### src/rtl/mem_stage_pkg.sv
// Shared definitions for the memory-access pipeline stage: opcodes, FSM states and
// default datapath widths.
package mem_stage_pkg;

    localparam int unsigned DATA_W_DEFAULT  = 16;
    localparam int unsigned REG_CNT_DEFAULT = 8;

    localparam logic [2:0] OP_ALU = 3'd0;
    localparam logic [2:0] OP_LW  = 3'd1;
    localparam logic [2:0] OP_SW  = 3'd2;
    localparam logic [2:0] OP_LM  = 3'd3;
    localparam logic [2:0] OP_SM  = 3'd4;

    typedef enum logic [0:0] {
        StIdle = 1'b0,
        StXfer = 1'b1
    } state_e;

endpackage

### src/rtl/priority_encoder8.sv
// Lowest-set-bit encoder for an 8-bit vector; none_o flags an all-zero input.
module priority_encoder8 (
    input  logic [7:0] vec_i,
    output logic [2:0] idx_o,
    output logic       none_o
);

    always_comb begin
        idx_o  = 3'd0;
        none_o = 1'b1;
        // Scan downward so the lowest set bit is the last one written.
        for (int i = 7; i >= 0; i--) begin
            if (vec_i[i]) begin
                idx_o  = i[2:0];
                none_o = 1'b0;
            end
        end
    end

endmodule

### src/rtl/mem_stage.sv
// Memory-access stage: ALU pass-through, single LW/SW, and LM/SM bursts sequenced one
// register per memory transfer in ascending register order.
module mem_stage
    import mem_stage_pkg::*;
#(
    parameter int unsigned DATA_W  = DATA_W_DEFAULT,
    parameter int unsigned REG_CNT = REG_CNT_DEFAULT
) (
    input  logic               clk,
    input  logic               reset,
    input  logic               inValid,
    output logic               inReady,
    input  logic [2:0]         inOp,
    input  logic [DATA_W-1:0]  inAddr,
    input  logic [DATA_W-1:0]  inData,
    input  logic [2:0]         inDest,
    input  logic               inRegWrite,
    input  logic [REG_CNT-1:0] inMask,
    output logic               memReq,
    output logic               memWe,
    output logic [DATA_W-1:0]  memAddr,
    output logic [DATA_W-1:0]  memWdata,
    input  logic               memReady,
    input  logic [DATA_W-1:0]  memRdata,
    output logic [2:0]         rfReadAddr,
    input  logic [DATA_W-1:0]  rfReadData,
    output logic               wbValid,
    output logic [2:0]         wbDest,
    output logic [DATA_W-1:0]  wbData,
    output logic               busy
);

    state_e             state_q, state_d;
    logic [DATA_W-1:0]  addr_q, addr_d;
    logic [DATA_W-1:0]  data_q, data_d;
    logic [2:0]         dest_q, dest_d;
    logic [2:0]         op_q, op_d;
    logic [REG_CNT-1:0] mask_q, mask_d;
    logic               wb_valid_q, wb_valid_d;
    logic [2:0]         wb_dest_q, wb_dest_d;
    logic [DATA_W-1:0]  wb_data_q, wb_data_d;

    logic [2:0]         cur_idx;
    logic               cur_none;
    logic [REG_CNT-1:0] mask_clr;
    logic [2:0]         unused_rest_idx;
    logic               rest_none;
    logic               is_burst;

    priority_encoder8 u_cur_enc (
        .vec_i  (mask_q),
        .idx_o  (cur_idx),
        .none_o (cur_none)
    );

    // Looks at the mask with the current bit removed to spot the last transfer.
    priority_encoder8 u_rest_enc (
        .vec_i  (mask_clr),
        .idx_o  (unused_rest_idx),
        .none_o (rest_none)
    );

    assign mask_clr = mask_q & ~(REG_CNT'(1) << cur_idx);
    assign is_burst = (op_q == OP_LM) || (op_q == OP_SM);

    assign inReady    = (state_q == StIdle);
    assign busy       = (state_q == StXfer);
    assign memReq     = (state_q == StXfer);
    assign memWe      = memReq && ((op_q == OP_SW) || (op_q == OP_SM));
    assign memAddr    = addr_q;
    assign memWdata   = (op_q == OP_SM) ? rfReadData : data_q;
    assign rfReadAddr = cur_idx;
    assign wbValid    = wb_valid_q;
    assign wbDest     = wb_dest_q;
    assign wbData     = wb_data_q;

    always_comb begin
        state_d    = state_q;
        addr_d     = addr_q;
        data_d     = data_q;
        dest_d     = dest_q;
        op_d       = op_q;
        mask_d     = mask_q;
        wb_valid_d = 1'b0;
        wb_dest_d  = wb_dest_q;
        wb_data_d  = wb_data_q;

        case (state_q)
            StIdle: begin
                if (inValid) begin
                    case (inOp)
                        OP_ALU: begin
                            if (inRegWrite) begin
                                wb_valid_d = 1'b1;
                                wb_dest_d  = inDest;
                                wb_data_d  = inAddr;
                            end
                        end
                        OP_LW, OP_SW: begin
                            addr_d  = inAddr;
                            data_d  = inData;
                            dest_d  = inDest;
                            op_d    = inOp;
                            state_d = StXfer;
                        end
                        OP_LM, OP_SM: begin
                            if (|inMask) begin
                                addr_d  = inAddr;
                                mask_d  = inMask;
                                op_d    = inOp;
                                state_d = StXfer;
                            end
                        end
                        default: ;
                    endcase
                end
            end
            StXfer: begin
                if (memReady) begin
                    if (op_q == OP_LW) begin
                        wb_valid_d = 1'b1;
                        wb_dest_d  = dest_q;
                        wb_data_d  = memRdata;
                    end else if (op_q == OP_LM) begin
                        wb_valid_d = 1'b1;
                        wb_dest_d  = cur_idx;
                        wb_data_d  = memRdata;
                    end
                    if (is_burst) begin
                        mask_d = mask_clr;
                        addr_d = addr_q + DATA_W'(1);
                        if (rest_none || cur_none) begin
                            state_d = StIdle;
                        end
                    end else begin
                        state_d = StIdle;
                    end
                end
            end
            default: state_d = StIdle;
        endcase
    end

    always_ff @(posedge clk or negedge reset) begin
        if (!reset) begin
            state_q    <= StIdle;
            addr_q     <= '0;
            data_q     <= '0;
            dest_q     <= '0;
            op_q       <= '0;
            mask_q     <= '0;
            wb_valid_q <= 1'b0;
            wb_dest_q  <= '0;
            wb_data_q  <= '0;
        end else begin
            state_q    <= state_d;
            addr_q     <= addr_d;
            data_q     <= data_d;
            dest_q     <= dest_d;
            op_q       <= op_d;
            mask_q     <= mask_d;
            wb_valid_q <= wb_valid_d;
            wb_dest_q  <= wb_dest_d;
            wb_data_q  <= wb_data_d;
        end
    end

endmodule
### config.mk
export PLATFORM = asap7
export DESIGN_NAME = mem_stage
export DESIGN_NICKNAME = d
export VERILOG_FILES = /design/src/rtl/mem_stage_pkg.sv /design/src/rtl/priority_encoder8.sv /design/src/rtl/mem_stage.sv
export SDC_FILE = /design/constraint.sdc
export NUM_CORES = 1
export LEC_CHECK = 0
export BUFFER_PORTS_ARGS = -buffer_cell BUFx2_ASAP7_75t_R
export CORE_MARGIN = 1.2
export CORE_UTILIZATION = 47
export CORNER = BC
export DETAILED_ROUTE_END_ITERATION = 6
export PLACE_DENSITY = 0.76
export REMOVE_ABC_BUFFERS = 1
export SYNTH_ARGS = -nofsm -noshare
export SYNTH_HDL_FRONTEND = slang
export SYNTH_SLANG_ARGS = --single-unit
### constraint.sdc
# times in ps, capacitances in fF
create_clock -name clk -period 230 [get_ports clk]
set_input_delay 11.5 -clock clk [delete_from_list [all_inputs] [get_ports clk]]
set_output_delay 11.5 -clock clk [all_outputs]
set_load 3 [all_outputs]
* Word-level counts from Yosys, hierarchy flattened
Index checks and enable logic that the tools add are counted.
Storage, ports and cells: bits in registers 67, latch bits 0, memory bits (writable) 0, memory bits (read-only) 0, bits of input ports 83, word-level logic and storage cells 114, memories 0
Operators by class: add/sub/neg operators 1, $mul 0, divide/modulo/power cells 0, order comparisons 0, equal/unequal tests 19, shifts and indexed selects 1, muxes and demuxes 67, bitwise logic cells 3, reduce and logical (&&, ||, !) cells 14
Operators by type and width (number):
- 16-bit 2-to-1 mux | 11
- 16-bit case mux with 2 select lines | 3
- 3-bit 2-to-1 mux | 15
- 8-bit 2-to-1 mux | 5
- 1-bit 2-to-1 mux | 27
- 16-bit by 1-bit adder with 16-bit output (second input constant) | 1
- 8-bit case mux with 2 select lines | 1
- 5-bit AND reduction | 3
- 3-bit by 2-bit == test with 1-bit output (second input constant) | 4
- 3-bit case mux with 2 select lines | 2
- 2-bit by 1-bit != test with 1-bit output (second input constant) | 5
- 8-bit bitwise AND | 1
- 8-bit NOT | 1
- 8-bit OR reduction | 1
- 1-bit by 3-bit left shift with 8-bit output (first input constant) | 1
- 3-bit by 1-bit == test with 1-bit output (second input constant) | 2
- 3-bit == test (second input constant) | 2
- 2-bit != test (second input constant) | 3
- 3-bit by 1-bit != test with 1-bit output (second input constant) | 2
- 1-bit case mux with 2 select lines | 3
- 4-bit AND reduction | 1
- 2-bit OR reduction | 2
- 3-bit logical NOT | 1
- 1-bit logical OR | 3
- other kinds (5) | 5

* Depth between registers and ports, before layout
Gate-level depths: netlist of run 1.
depth after elaboration 24, gate-level depth with buffers 8, depth with buffers taken out 6

* Hierarchy
A second synthesis of run 1 with hierarchy kept.
Unflattened totals: cell total of the unflattened synthesis 489, area, all modules 61.309 um^2
Modules (own cells, without submodules):
- mem_stage | times used 1, cells each 453, area each 58.364 um^2, sequential area each 25.398 um^2
- priority_encoder8 | times used 2, cells each 18, area each 1.473 um^2, sequential area each 0.000 um^2

* Least setup slack after synthesis of run 1
OpenSTA, ideal clock, no wires.
kind flip-flop to flip-flop, start point reg state_q, in the netlist busy, end point reg addr_q[4], in the netlist memAddr[4], library setup time 14.7 ps, data arrival time 217.6 ps, required time 215.3 ps, slack -2.3 ps, cell stages (with the launch flop) 9, cells stage by stage DFFASRHQNx1 -> BUFx2 -> INVx1 -> NAND2x1 -> AO21x1 -> AOI22x1 -> AO21x1 -> BUFx3 -> AO22x2
On the way: word-level cells in the longest chain between the ends 3
Ends and longest elaborated chain:
- start, declared | RTL line mem_stage.sv:33 | state_e state_q, state_d;
- start signal, assigned | RTL line mem_stage.sv:146 | state_q <= StIdle;
- start signal, assigned | RTL line mem_stage.sv:156 | state_q <= state_d;
- 1-bit NOT (no line)
- 3-bit by 1-bit != test with 1-bit output (no line), or another cell as far along
- 5-bit AND reduction (no line)
- end signal, assigned | RTL line mem_stage.sv:157 | addr_q <= addr_d;
- end, declared | RTL line mem_stage.sv:34 | logic [DATA_W-1:0] addr_q, addr_d;
Several ways; a longest one is shown, not always the timed one. A chain may end at the register's enable or synchronous reset.

* Final worst setup path of run 1
start point reg op_q[2], end point out memWdata[0]
On the way: word-level cells in the longest chain between the ends 2
Ends and longest elaborated chain:
- start, declared | RTL line mem_stage.sv:37 | logic [2:0] op_q, op_d;
- start signal, assigned | RTL line mem_stage.sv:160 | op_q <= op_d;
- 3-bit == test | RTL line mem_stage.sv:71 | assign memWdata = (op_q == OP_SM) ? rfReadData : data_q;
- 16-bit 2-to-1 mux | RTL line mem_stage.sv:71
- end, declared | RTL line mem_stage.sv:22 | output logic [DATA_W-1:0] memWdata,
Every way passes these cells.

==> out/qor.txt, run 1 <==
Run status: complete, no violations
Clock share of power: 10.0%
Hold WC Path Type: in2async
Drt first pass iters: 4
H-tree depth: 3
Vias in the first global route: 5210
Tot GR Track Use: 9.65%
Sequential-to-total area share from yosys stat: 43.1%
Ant. Diodes: 0
Crit-path max FO: 32
Final Hold Viols: 0
Period Utilization, post-route: 99.3%
Critical Path, Cell by Cell: INVx2 -> AND3x1 -> BUFx10 -> NOR2x1 -> AO21x1 -> BUFx2
Clock Pin Slew Worst Setup and Hold Paths: 17 ps
# clock sinks: 67
FF+latch count, synth: 67
TritonCTS clock tree: done
Placed insts: 733
Share of cells above drive strength 1: 46.9%
Syn Std Cell Area: 58.9 µm²
Worst path max stage delay: 47 ps
Slowest stage cell, crit path: DFFASRHQNx1
Combinational Power Share: 59.3%
Async set-or-reset flop fraction in the synthesized netlist: 100%
Layout overhead on the synthesized area: 44.8%
Dominant cells by area after synthesis: DFFASRHQNx1 (43%), AO21x1 (15%), NOR2x1 (9.5%), INVx1 (4.2%), AND2x2 (3.1%)
Reg power frac: 30.6%
Worst Path Arrival: 217 ps
Net switching power: 1280 µW
Routed len/inst: 1.71 µm
Most used DFF post-synth: DFFASRHQNx1
# nets final: 877
Pint: 1840 µW
Hpwl dp: 1.03 mm
IO Count: 142
Clock root buffer: BUFx4
Largest net degree at the start of global routing: 44
Worst-margin pin slew: 111 ps
Antenna Violating Nets Remaining: 0
Compound-Gate Fraction of Synth Area: 27.3%
Fin. max-slew vios: 0
CP required: 219 ps
Port bufs: 141
Setup Skew: 3.18 ps
Simple-gate share of the synthesized area: 21.1%
Setup TNS Final: 0 ps
First-pass GRT wire length: 2.33 mm
M3 WL: 733 µm
Die Span X: 13.6 µm
CORE AREA: 120 µm²
Post-synthesis cell type count: 33
Die height: 13.6 µm
Fillers: 626
Post-Syn Instances: 455
Number of synthesis warnings: 1
Adder-cell share of the synthesized area: 0.223%
XOR/XNOR share of the synthesized area: 0.544%
Crit end category: output port
Finished Cell Area: 85.3 µm²
Fmax: 4380 MHz
Final core occ: 71.0%
Via density: 6.23
Avg Cell Area, Syn: 0.130 µm²
Leak pwr: 0.0424 µW
Top delay family on crit path: buffers and inverters
Grt total ovfl: 0
Initial Utilization: 49.1%
Max-cap violations: 0
Slew HR: 65.2%
Share of the synthesized area in the top cell type: 43.1%
Die area: 185 µm²
Fin crit period: 228 ps
Post-Route WL: 1.50 mm
Fin cells: 878
Startpoint Class: flop
CTS buffer count: 9
Wl on M2: 511 µm
Routability cong.: 0.553
Buf/Inv on CP: 3
# setup viols final: 0
Clock Latency Late Sink: 47 ps
CTS Buffer Depth: 2
# DRC: 0
M4 WL: 164 µm
Rows: 40
Via count: 5466
Largest family of logic cells by synthesized area: compound AO/OA/AOI/OAI gates
Cell Pwr Density: 36600 mW/mm²
Sw Share: 41.1%
Placed cell areas: 74.1 µm²
Number of DRC markers in iteration 0: 190
Hold_ws: 0.893 ps
Cell taking the most area after synthesis: DFFASRHQNx1
Largest vdd supply drop: 17.5 mV
Kind of critical path: reg2out
[registers in the layout, indices dropped and copies added (netlist names)]
signal,cells
dest_q,3
data_q,16
wbData,16
memAddr,16
wbDest,3
mask_q,8
busy,1
op_q,3
wbValid,1
[cells in the final DEF, fill, tap and decap left out]
master and count:
BUFx3 15, OA21x2 17, OR4x2 2, AND2x2 21
INVx2 1, NOR2x1 64, OAI22x1 1, OR4x1 1
OA211x2 7, DFFASRHQNx1 67, AO21x2 1, BUFx6f 2
BUFx2 270, BUFx8 1, XNOR2x2 1, OR3x4 2
OR5x1 4, AO22x1 3, NOR3x1 1, AO21x1 101
XOR2x2 1, INVx3 4, AO22x2 5, NAND2x1 8
BUFx4 10, OR3x1 9, AOI21x1 5, AOI22x1 2
AO32x1 10, MAJx2 1, OR2x2 10, INVx1 55
TIEHIx1 67, OAI21x1 11, BUFx12 1, OR3x2 1
AND3x1 14, AND4x1 1, BUFx10 1
[path summary, 6_finish.rpt]
check,to,cells past startpoint,from,slack (ps)
max in group asynchronous,dest_q[1],4,reset,185
setup reg to reg,memAddr[13],7,op_q[0],6
min in group clk,data_q[11],4,inData[11],2
setup / recovery,memWdata[0],6,op_q[2],2
hold reg to reg,wbDest[0],1,wbDest[0],39
hold / removal,memAddr[3],4,reset,0.9
[worst reg2reg max path: cells and delay by family (launching register included)]
family                 cells  stage delay, ps
flip-flops                 1              51
buffers and inverters      2              42
AO/OA/AOI/OAI              3              73
AND/OR/NAND/NOR            2              53
[logic make-up (layout without fill, tap and decap cells)]
group           count (synthesis)  after routing
compound gates                163            163
xor+xnor                        2              2
flops                          67             67
other cells                     1             67
buf+inv                        83            360
fa+ha+maj                       1              1
simple gates                  138            138
[synthesized netlist by cell type, drive strengths merged (10+ instances only)]
| library cell | number |
|---|---|
| BUF | 27 |
| INV | 56 |
| OR2 | 10 |
| AO21 | 102 |
| OR3 | 12 |
| NOR2 | 64 |
| AND2 | 21 |
| DFFASRHQN | 67 |
| OA21 | 17 |
| AND3 | 14 |
| AO32 | 10 |
| OAI21 | 11 |
[power by group through the flow]
stage | clock network, µW | logic [µW] | registers (µW)
detailed placement | 0 | 1740 | 966
global route | 330 | 1930 | 971
floorplan | 0 | 1290 | 993
CTS | 316 | 1830 | 954
global placement | 0 | 1720 | 961
finish | 313 | 1850 | 955
[metrics by stage]
| step | total power, µW | worst slack, ps |
|---|---|---|
| 2_1_floorplan | 2280 | -250 |
| 4_1_cts | 3100 | 6.73 |
| 6_report | 3120 | 1.71 |
| 5_1_grt | 3230 | -0.527 |
| 3_5_place_dp | 2700 | 9.67 |
| 3_3_place_gp | 2680 | 15.4 |
[per-layer routing]
| layer | GRT usage (%) | share of wire [%] | up-vias |
|---|---|---|---|
| M6 | 0 | 0 | 0 |
| M5 | 4.34 | 5.9 | 2 |
| M4 | 2.71 | 11 | 96 |
| M3 | 19.8 | 49 | 400 |
| M1 | - | - | 2143 |
| M7 | 0 | 0 | - |
| M2 | 20.5 | 34 | 2825 |
[area by class of cell]
type | instances | area (µm²) | area share, %
Sequential cell | 67 | 25.4 | 29.8
Tie cell | 67 | 2.93 | 3.43
Clock inverter | 4 | 0.292 | 0.342
Inverter | 56 | 2.46 | 2.89
Multi-Input combinational cell | 304 | 29.0 | 34.0
Clock buffer | 11 | 1.33 | 1.56
Tap cell | 80 | 2.33 | 2.73
Timing Repair Buffer | 289 | 21.6 | 25.3
[what timing repair did]
action                                  in CTS  in global routing
endpoints found under the setup margin      14                 10
endpoints found under the hold margin       88                 15
hold buffers                               112                 17
setup buffers                                1                  0
cloned                                       0                  0
gates resized for setup                      0                  3
(Power assumes the default switching activity.)
==> run 2: changes to the inputs <==
--- a/config.mk
+++ b/config.mk
@@ -5,13 +5,15 @@
 export SDC_FILE = /design/constraint.sdc
 export NUM_CORES = 1
 export LEC_CHECK = 0
+export ABC_AREA = 1
 export BUFFER_PORTS_ARGS = -buffer_cell BUFx2_ASAP7_75t_R
 export CORE_MARGIN = 1.2
 export CORE_UTILIZATION = 47
 export CORNER = BC
 export DETAILED_ROUTE_END_ITERATION = 6
-export PLACE_DENSITY = 0.76
+export PLACE_DENSITY_LB_ADDON = 0.2
 export REMOVE_ABC_BUFFERS = 1
+export SLEW_MARGIN = 20
 export SYNTH_ARGS = -nofsm -noshare
 export SYNTH_HDL_FRONTEND = slang
 export SYNTH_SLANG_ARGS = --single-unit
==> out/qor.txt, run 2 <==
Run status: complete, no violations
CP required: 219 ps (about the same)
Cell taking the most area after synthesis: DFFASRHQNx1
Number of synthesis warnings: 1 (unchanged)
Share of cells above drive strength 1: 44.7% (-2.2 points)
Hold Path Origin: memRdata[13]
Post-Route WL: 1.48 mm (-1.4%)
Fin cells: 870 (-0.91%)
Die Span X: 13.9 µm (+2.4%)
Crit-path max FO: 33 (+3.1%)
Fillers: 724 (+16%)
Share of the synthesized area in the top cell type: 40.7% (-2.4 points)
# setup viols final: 0 (unchanged)
Via density: 6.17 (-0.93%)
Net switching power: 1360 µW (+6.0%)
Largest net degree at the start of global routing: 68 (+55%)
Reg2Reg Depth: 8 (+1)
Unrepaired setup endpoints after global routing: no
Fmax: 4490 MHz (+2.5%)
Placed cell areas: 77.2 µm² (+4.1%)
Number of DRC markers in iteration 0: 147 (-23%)
Fin. max-slew vios: 0 (unchanged)
Clock Pin Slew Worst Setup and Hold Paths: 16 ps (about the same)
Grt total ovfl: 0 (unchanged)
Max-cap violations: 0 (unchanged)
Reg power frac: 30.8% (+0.2 points)
Crit path from: op_q[2]
M4 WL: 169 µm (+3.0%)
Placed insts: 756 (+3.1%)
Largest vdd supply drop: 10.8 mV (-38%)
Rows: 42 (+5.0%)
Period Utilization, post-route: 96.8% (-2.4 points)
Tot GR Track Use: 9.37% (-0.28 points)
Clock Latency Late Sink: 47 ps (about the same)
Avg Cell Area, Syn: 0.131 µm² (+0.79%)
Slew HR: 58.1% (-7.0 points)
Final Hold Viols: 0 (unchanged)
Hold path cells: 5
Via count: 5366 (-1.8%)
Combinational Power Share: 58.0% (-1.3 points)
# DRC: 0 (unchanged)
Most used DFF post-synth: DFFASRHQNx1
Sequential-to-total area share from yosys stat: 40.7% (-2.4 points)
Post-Syn Instances: 478 (+5.1%)
Startpoint Class: flop
# clock sinks: 67 (unchanged)
Die area: 194 µm² (+4.8%)
Async set-or-reset flop fraction in the synthesized netlist: 100% (unchanged)
Post-synthesis cell type count: 34 (+3.0%)
Drt first pass iters: 4 (unchanged)
Hold WC Path Type: in2reg
M3 WL: 701 µm (-4.4%)
H-tree depth: 3 (unchanged)
Worst Path Arrival: 211 ps (-6 ps)
Ant. Diodes: 0 (unchanged)
Pint: 1840 µW (+0.15%)
Clock share of power: 11.2% (+1.2 points)
Layout overhead on the synthesized area: 38.5%
Reg2Reg Launch Point: busy
# nets final: 865 (-1.4%)
IO Count: 142 (unchanged)
First-pass GRT wire length: 2.38 mm (+2.1%)
Crit end category: output port
Kind of critical path: reg2out
Wl on M2: 548 µm (+7.2%)
Antenna Violating Nets Remaining: 0 (unchanged)
Fin crit period: 223 ps (-5.57 ps)
Sw Share: 42.5% (+1.4 points)
Leak pwr: 0.0440 µW (+3.6%)
CTS buffer count: 9 (unchanged)
CORE AREA: 130 µm² (+8.1%)
TritonCTS clock tree: done
Most common cell after layout, fill and taps aside: BUFx2
Cell with the most instances after synthesis: INVx1
Commonest cells after routing, fill and taps aside: BUFx2 (239), INVx1 (80), NAND2x1 (67), DFFASRHQNx1 (67), TIEHIx1 (67)
Worst-margin pin slew: 134 ps (+22.5 ps)
Initial Utilization: 48.1% (-0.99 points)
Routability cong.: 0.548 (-0.89%)
Dominant cells by area after synthesis: DFFASRHQNx1 (41%), NAND2x1 (9.4%), OA21x2 (6.9%), AO21x1 (6.4%), AOI21x1 (5.8%)
FF+latch count, synth: 67 (unchanged)
Die height: 13.9 µm (+2.4%)
Port bufs: 141 (unchanged)
Syn Std Cell Area: 62.4 µm² (+5.9%)
Setup Skew: 3.17 ps (-0.0112 ps)
CTS Buffer Depth: 2 (unchanged)
Cell Pwr Density: 37000 mW/mm² (+1.3%)
Finished Cell Area: 86.4 µm² (+1.3%)
Clock root buffer: BUFx4
Vias in the first global route: 5098 (-2.1%)
Hpwl dp: 1.08 mm (+5.4%)
Synth cell count leaders: INVx1 (80), DFFASRHQNx1 (67), NAND2x1 (67), AO21x1 (46), OA21x2 (42)
Routed len/inst: 1.70 µm (-0.49%)
==> run 2: worst paths after layout <==
path | slack [ps] | to
worst min-delay path | 2 | wbData[13]
max in group asynchronous | 174 | mask_q[0]
worst max register to register | 13 | wbData[12]
min in group asynchronous | 8 | data_q[14]
worst max-delay path | 7 | memWdata[9]
worst min register to register | 39 | wbData[4]
==> run 2: power groups by stage <==
stage / registers [µW] / logic (µW) / clock network (µW)
CTS: 989 / 1850 / 364
finish: 985 / 1860 / 359
detailed placement: 999 / 1800 / 0
floorplan: 1030 / 1330 / 0
global placement: 996 / 1780 / 0
global route: 999 / 1950 / 378
==> run 2: repair_timing <==
item | in CTS | in global routing
resized for setup | 2 | 2
endpoints found under the hold margin | 129 | 3
setup buffers | 0 | 3
endpoints found under the setup margin | 8 | 20
pin swaps | 0 | 0
hold buffers | 93 | 3
==> run 2: cell type report <==
type	count	area (µm²)	share of cell area, %
well taps	84	2.45	2.83
repair buffers	252	18.9	21.9
clock buffers	15	1.94	2.24
multi-input cells	300	31.0	35.8
tie cells	67	2.93	3.39
inverters	85	3.81	4.40
flip-flops and latches	67	25.4	29.4
==> run 2: cell families after synthesis <==
kind of cell / after synthesis / synth area share, %
flops: 67 / 40.7
xor+xnor: 2 / 0.514
other cells: 1 / 0.0701
compound gates: 161 / 27.4
simple gates: 137 / 21.7
buf+inv: 110 / 9.60
==> run 2: per-layer routing <==
layer  global-route usage (%)  up-vias  share of wire, %
M1                          -     2082                 -
M2                       21.0     2835                37
M3                       18.4      382                47
M4                       3.35       67                11
M5                       3.16        0               4.1
M6                          0        0                 0
M7                          0        -                 0
==> run 2: per-stage QoR <==
stage | hold WS (ps) | setup slack [ps] | TNS, ps | utilization, % | power, µW
floorplan | -5.40 | -164 | -7736 | - | 2360
global placement | 28.1 | 14.3 | 0 | 59.4 | 2780
detailed placement | 28.1 | 10.2 | 0 | 59.4 | 2800
CTS | 0.148 | 1.44 | 0 | 66.2 | 3200
global route | 0.0386 | 0.224 | 0 | 66.6 | 3320
finish | 2.01 | 7.29 | 0 | 66.6 | 3200
==> run 2: worst max-delay path: stages, from the launching register on <==
cell and delay, ps:
DFFASRHQNx1 47, INVx2 11, AND3x1 21, BUFx5 30, NOR2x1 13, AO21x1 17
BUFx2 17
==> run 3: changes to the inputs <==
--- a/config.mk
+++ b/config.mk
@@ -17,3 +17,4 @@
 export SYNTH_ARGS = -nofsm -noshare
 export SYNTH_HDL_FRONTEND = slang
 export SYNTH_SLANG_ARGS = --single-unit
+export TNS_END_PERCENT = 50
==> constraint.sdc (replaced) <==
# times in ps, capacitances in fF
create_clock -name clk -period 202 [get_ports clk]
set_input_delay 10.1 -clock clk [delete_from_list [all_inputs] [get_ports clk]]
set_output_delay 10.1 -clock clk [all_outputs]
set_load 3 [all_outputs]
==> out/qor.txt, run 3 (synthesis results as in run 2) <==
Hpwl dp: 1.11 mm (+2.4%)
H-tree depth: 3 (unchanged)
CTS buffer count: 9 (unchanged)
Slowest stage cell, crit path: DFFASRHQNx1
Crit end category: flop
Worst R2R End: memAddr[1]
Pint: 2200 µW (+20%)
Hold Path Origin: inMask[4]
Fin crit period: 208 ps
Fin. max-slew vios: 0 (unchanged)
Startpoint Class: flop
IO Count: 142 (unchanged)
Via density: 6.15 (-0.33%)
Commonest cells after routing, fill and taps aside: BUFx2 (225), INVx1 (79), DFFASRHQNx1 (67), TIEHIx1 (67), NAND2x1 (64)
CP required: 234 ps (+15 ps)
Unrepaired setup endpoints after global routing: yes
Drt first pass iters: 3 (-1)
# clock sinks: 67 (unchanged)
Die height: 13.9 µm (unchanged)
Finished Cell Area: 89.8 µm² (+3.9%)
Fmax: 4820 MHz
Pwr Total: 3820 µW (+19%)
Clock share of power: 9.7% (-1.5 points)
Final worst setup slack: -5.54 ps (-12.8 ps)
Die area: 194 µm² (unchanged)
Wl on M2: 581 µm (+6.0%)
Critical Path, Cell by Cell: INVx2 -> AND3x4 -> AO21x2 -> AO21x2 -> OA21x2 -> BUFx6f -> AO21x1 -> OA21x2
Share of cells above drive strength 1: 47.2% (+2.6 points)
Layout overhead on the synthesized area: 43.9%
Crit-path max FO: 6 (-82%)
M3 WL: 756 µm (+7.8%)
First-pass GRT wire length: 2.51 mm (+5.7%)
Max-cap violations: 0 (unchanged)
Combinational Power Share: 61.5% (+3.5 points)
Hold worst-path end: mask_q[4]
Worst Path Arrival: 239 ps (+28 ps)
Slew HR: 79.8% (+22 points)
Grt total ovfl: 0 (unchanged)
Clock Pin Slew Worst Setup and Hold Paths: 16 ps (about the same)
Routability cong.: 0.547 (-0.24%)
TritonCTS clock tree: done
Post-Route WL: 1.59 mm (+7.8%)
Worst-margin pin slew: 64.8 ps (-69.2 ps)
Buf/Inv on CP: 2 (-1)
# DRC: 0 (unchanged)
CTS Buffer Depth: 2 (unchanged)
Antenna Violating Nets Remaining: 0 (unchanged)
Tot GR Track Use: 9.99% (+0.62 points)
Fillers: 687 (-5.1%)
Cell Pwr Density: 42600 mW/mm² (+15%)
Hold WC Path Type: in2reg
Setup Skew: 2.87 ps (-0.304 ps)
Net switching power: 1620 µW (+19%)
Kind of critical path: reg2reg
Clock root buffer: BUFx4
Failing checks: negative setup slack
Ant. Diodes: 0 (unchanged)
Largest vdd supply drop: 12.7 mV (+17%)
# nets final: 892 (+3.1%)
Routed len/inst: 1.78 µm (+4.5%)
Via count: 5514 (+2.8%)
Most common cell after layout, fill and taps aside: BUFx2
Number of DRC markers in iteration 0: 134 (-8.8%)
Reg power frac: 28.7% (-2.1 points)
Leak pwr: 0.0476 µW (+8.2%)
Top delay family on crit path: compound AO/OA/AOI/OAI gates
M4 WL: 190 µm (+12%)
Final core occ: 69.1% (+2.6 points)
Worst path max stage delay: 47 ps (about the same)
Largest net degree at the start of global routing: 39 (-43%)
Rows: 42 (unchanged)
Placed cell areas: 78.5 µm² (+1.7%)
Run status: finished, violations left
Vias in the first global route: 5248 (+2.9%)
Die Span X: 13.9 µm (unchanged)
Reg2Reg Launch Point: op_q[2]
Initial Utilization: 48.1% (unchanged)
Sw Share: 42.4% (-0.063 points)
Final Hold Viols: 0 (unchanged)
Hold path cells: 5 (unchanged)
CORE AREA: 130 µm² (unchanged)
Reg2Reg Depth: 8 (unchanged)
Port bufs: 141 (unchanged)
# setup viols final: 14 (+14)
R2R setup slack: -6 ps (-18 ps)
Period Utilization, post-route: 103%
Clock Latency Late Sink: 46 ps (about the same)
-- run 3: worst reg2reg max path, delay by kind of cell (launching register included) --
| family | cells | stage delay [ps] |
|---|---|---|
| compound gates | 5 | 91 |
| flops | 1 | 47 |
| buf+inv | 2 | 32 |
| simple gates | 1 | 24 |
-- run 3: timing repair --
action	4_1_cts	5_1_grt
gates resized for setup	31	9
cloned	5	0
endpoints found under the setup margin	26	39
endpoints found under the hold margin	77	7
hold buffers	90	7
setup buffers	5	5
pin swaps	1	4
-- run 3: layout make-up --
type / instances / area [µm²] / share of cell area [%]
clock buffers: 14 / 1.65 / 1.84
clock inverters: 1 / 0.0729 / 0.0812
inverters: 85 / 3.85 / 4.29
multi-input cells: 300 / 31.4 / 35.0
flip-flops and latches: 67 / 25.4 / 28.3
well taps: 84 / 2.45 / 2.73
tie cells: 67 / 2.93 / 3.26
repair buffers: 279 / 22.0 / 24.5
-- run 3: per-layer routing --
| layer | GRT usage, % | part of all wire, % | vias to the layer above |
|---|---|---|---|
| M7 | 0 | 0 | - |
| M6 | 0 | 0 | 0 |
| M5 | 3.10 | 4.1 | 0 |
| M4 | 3.17 | 12 | 71 |
| M3 | 19.5 | 47 | 380 |
| M2 | 23.1 | 36 | 2929 |
| M1 | - | - | 2134 |
-- run 3: power groups by stage --
stage                     Clock [µW]  Sequential (µW)  Combinational (µW)
after floorplan                    0             1170                1520
after global placement             0             1110                2110
after detailed placement           0             1110                2130
after CTS                        376             1100                2290
after global routing             391             1110                2460
final                            372             1100                2350
-- run 3: how the worst max path moves through the flow --
stage / startpoint / to / slack, ps / depth (start not counted)
2_1_floorplan: busy / wbDest[1] / -192 / 3
3_3_place_gp: busy / memAddr[1] / 2 / 6
3_5_place_dp: busy / memAddr[14] / -1 / 6
4_1_cts: op_q[2] / memAddr[1] / -5 / 8
5_1_grt: op_q[2] / memAddr[14] / -12 / 9
6_report: op_q[2] / memAddr[1] / -6 / 8
-- run 3: stage by stage --
stage | hold WS (ps) | setup slack, ps | setup TNS, ps | instances
2_1_floorplan | -6.80 | -192 | -9692 | 519
3_3_place_gp | 14.9 | 1.54 | 0 | 770
3_5_place_dp | 15.4 | -1.21 | -3.76 | 770
4_1_cts | 0.0860 | -4.59 | -37.2 | 885
5_1_grt | 0.0407 | -11.6 | -232 | 897
6_report | 0.925 | -5.54 | -43.2 | 897
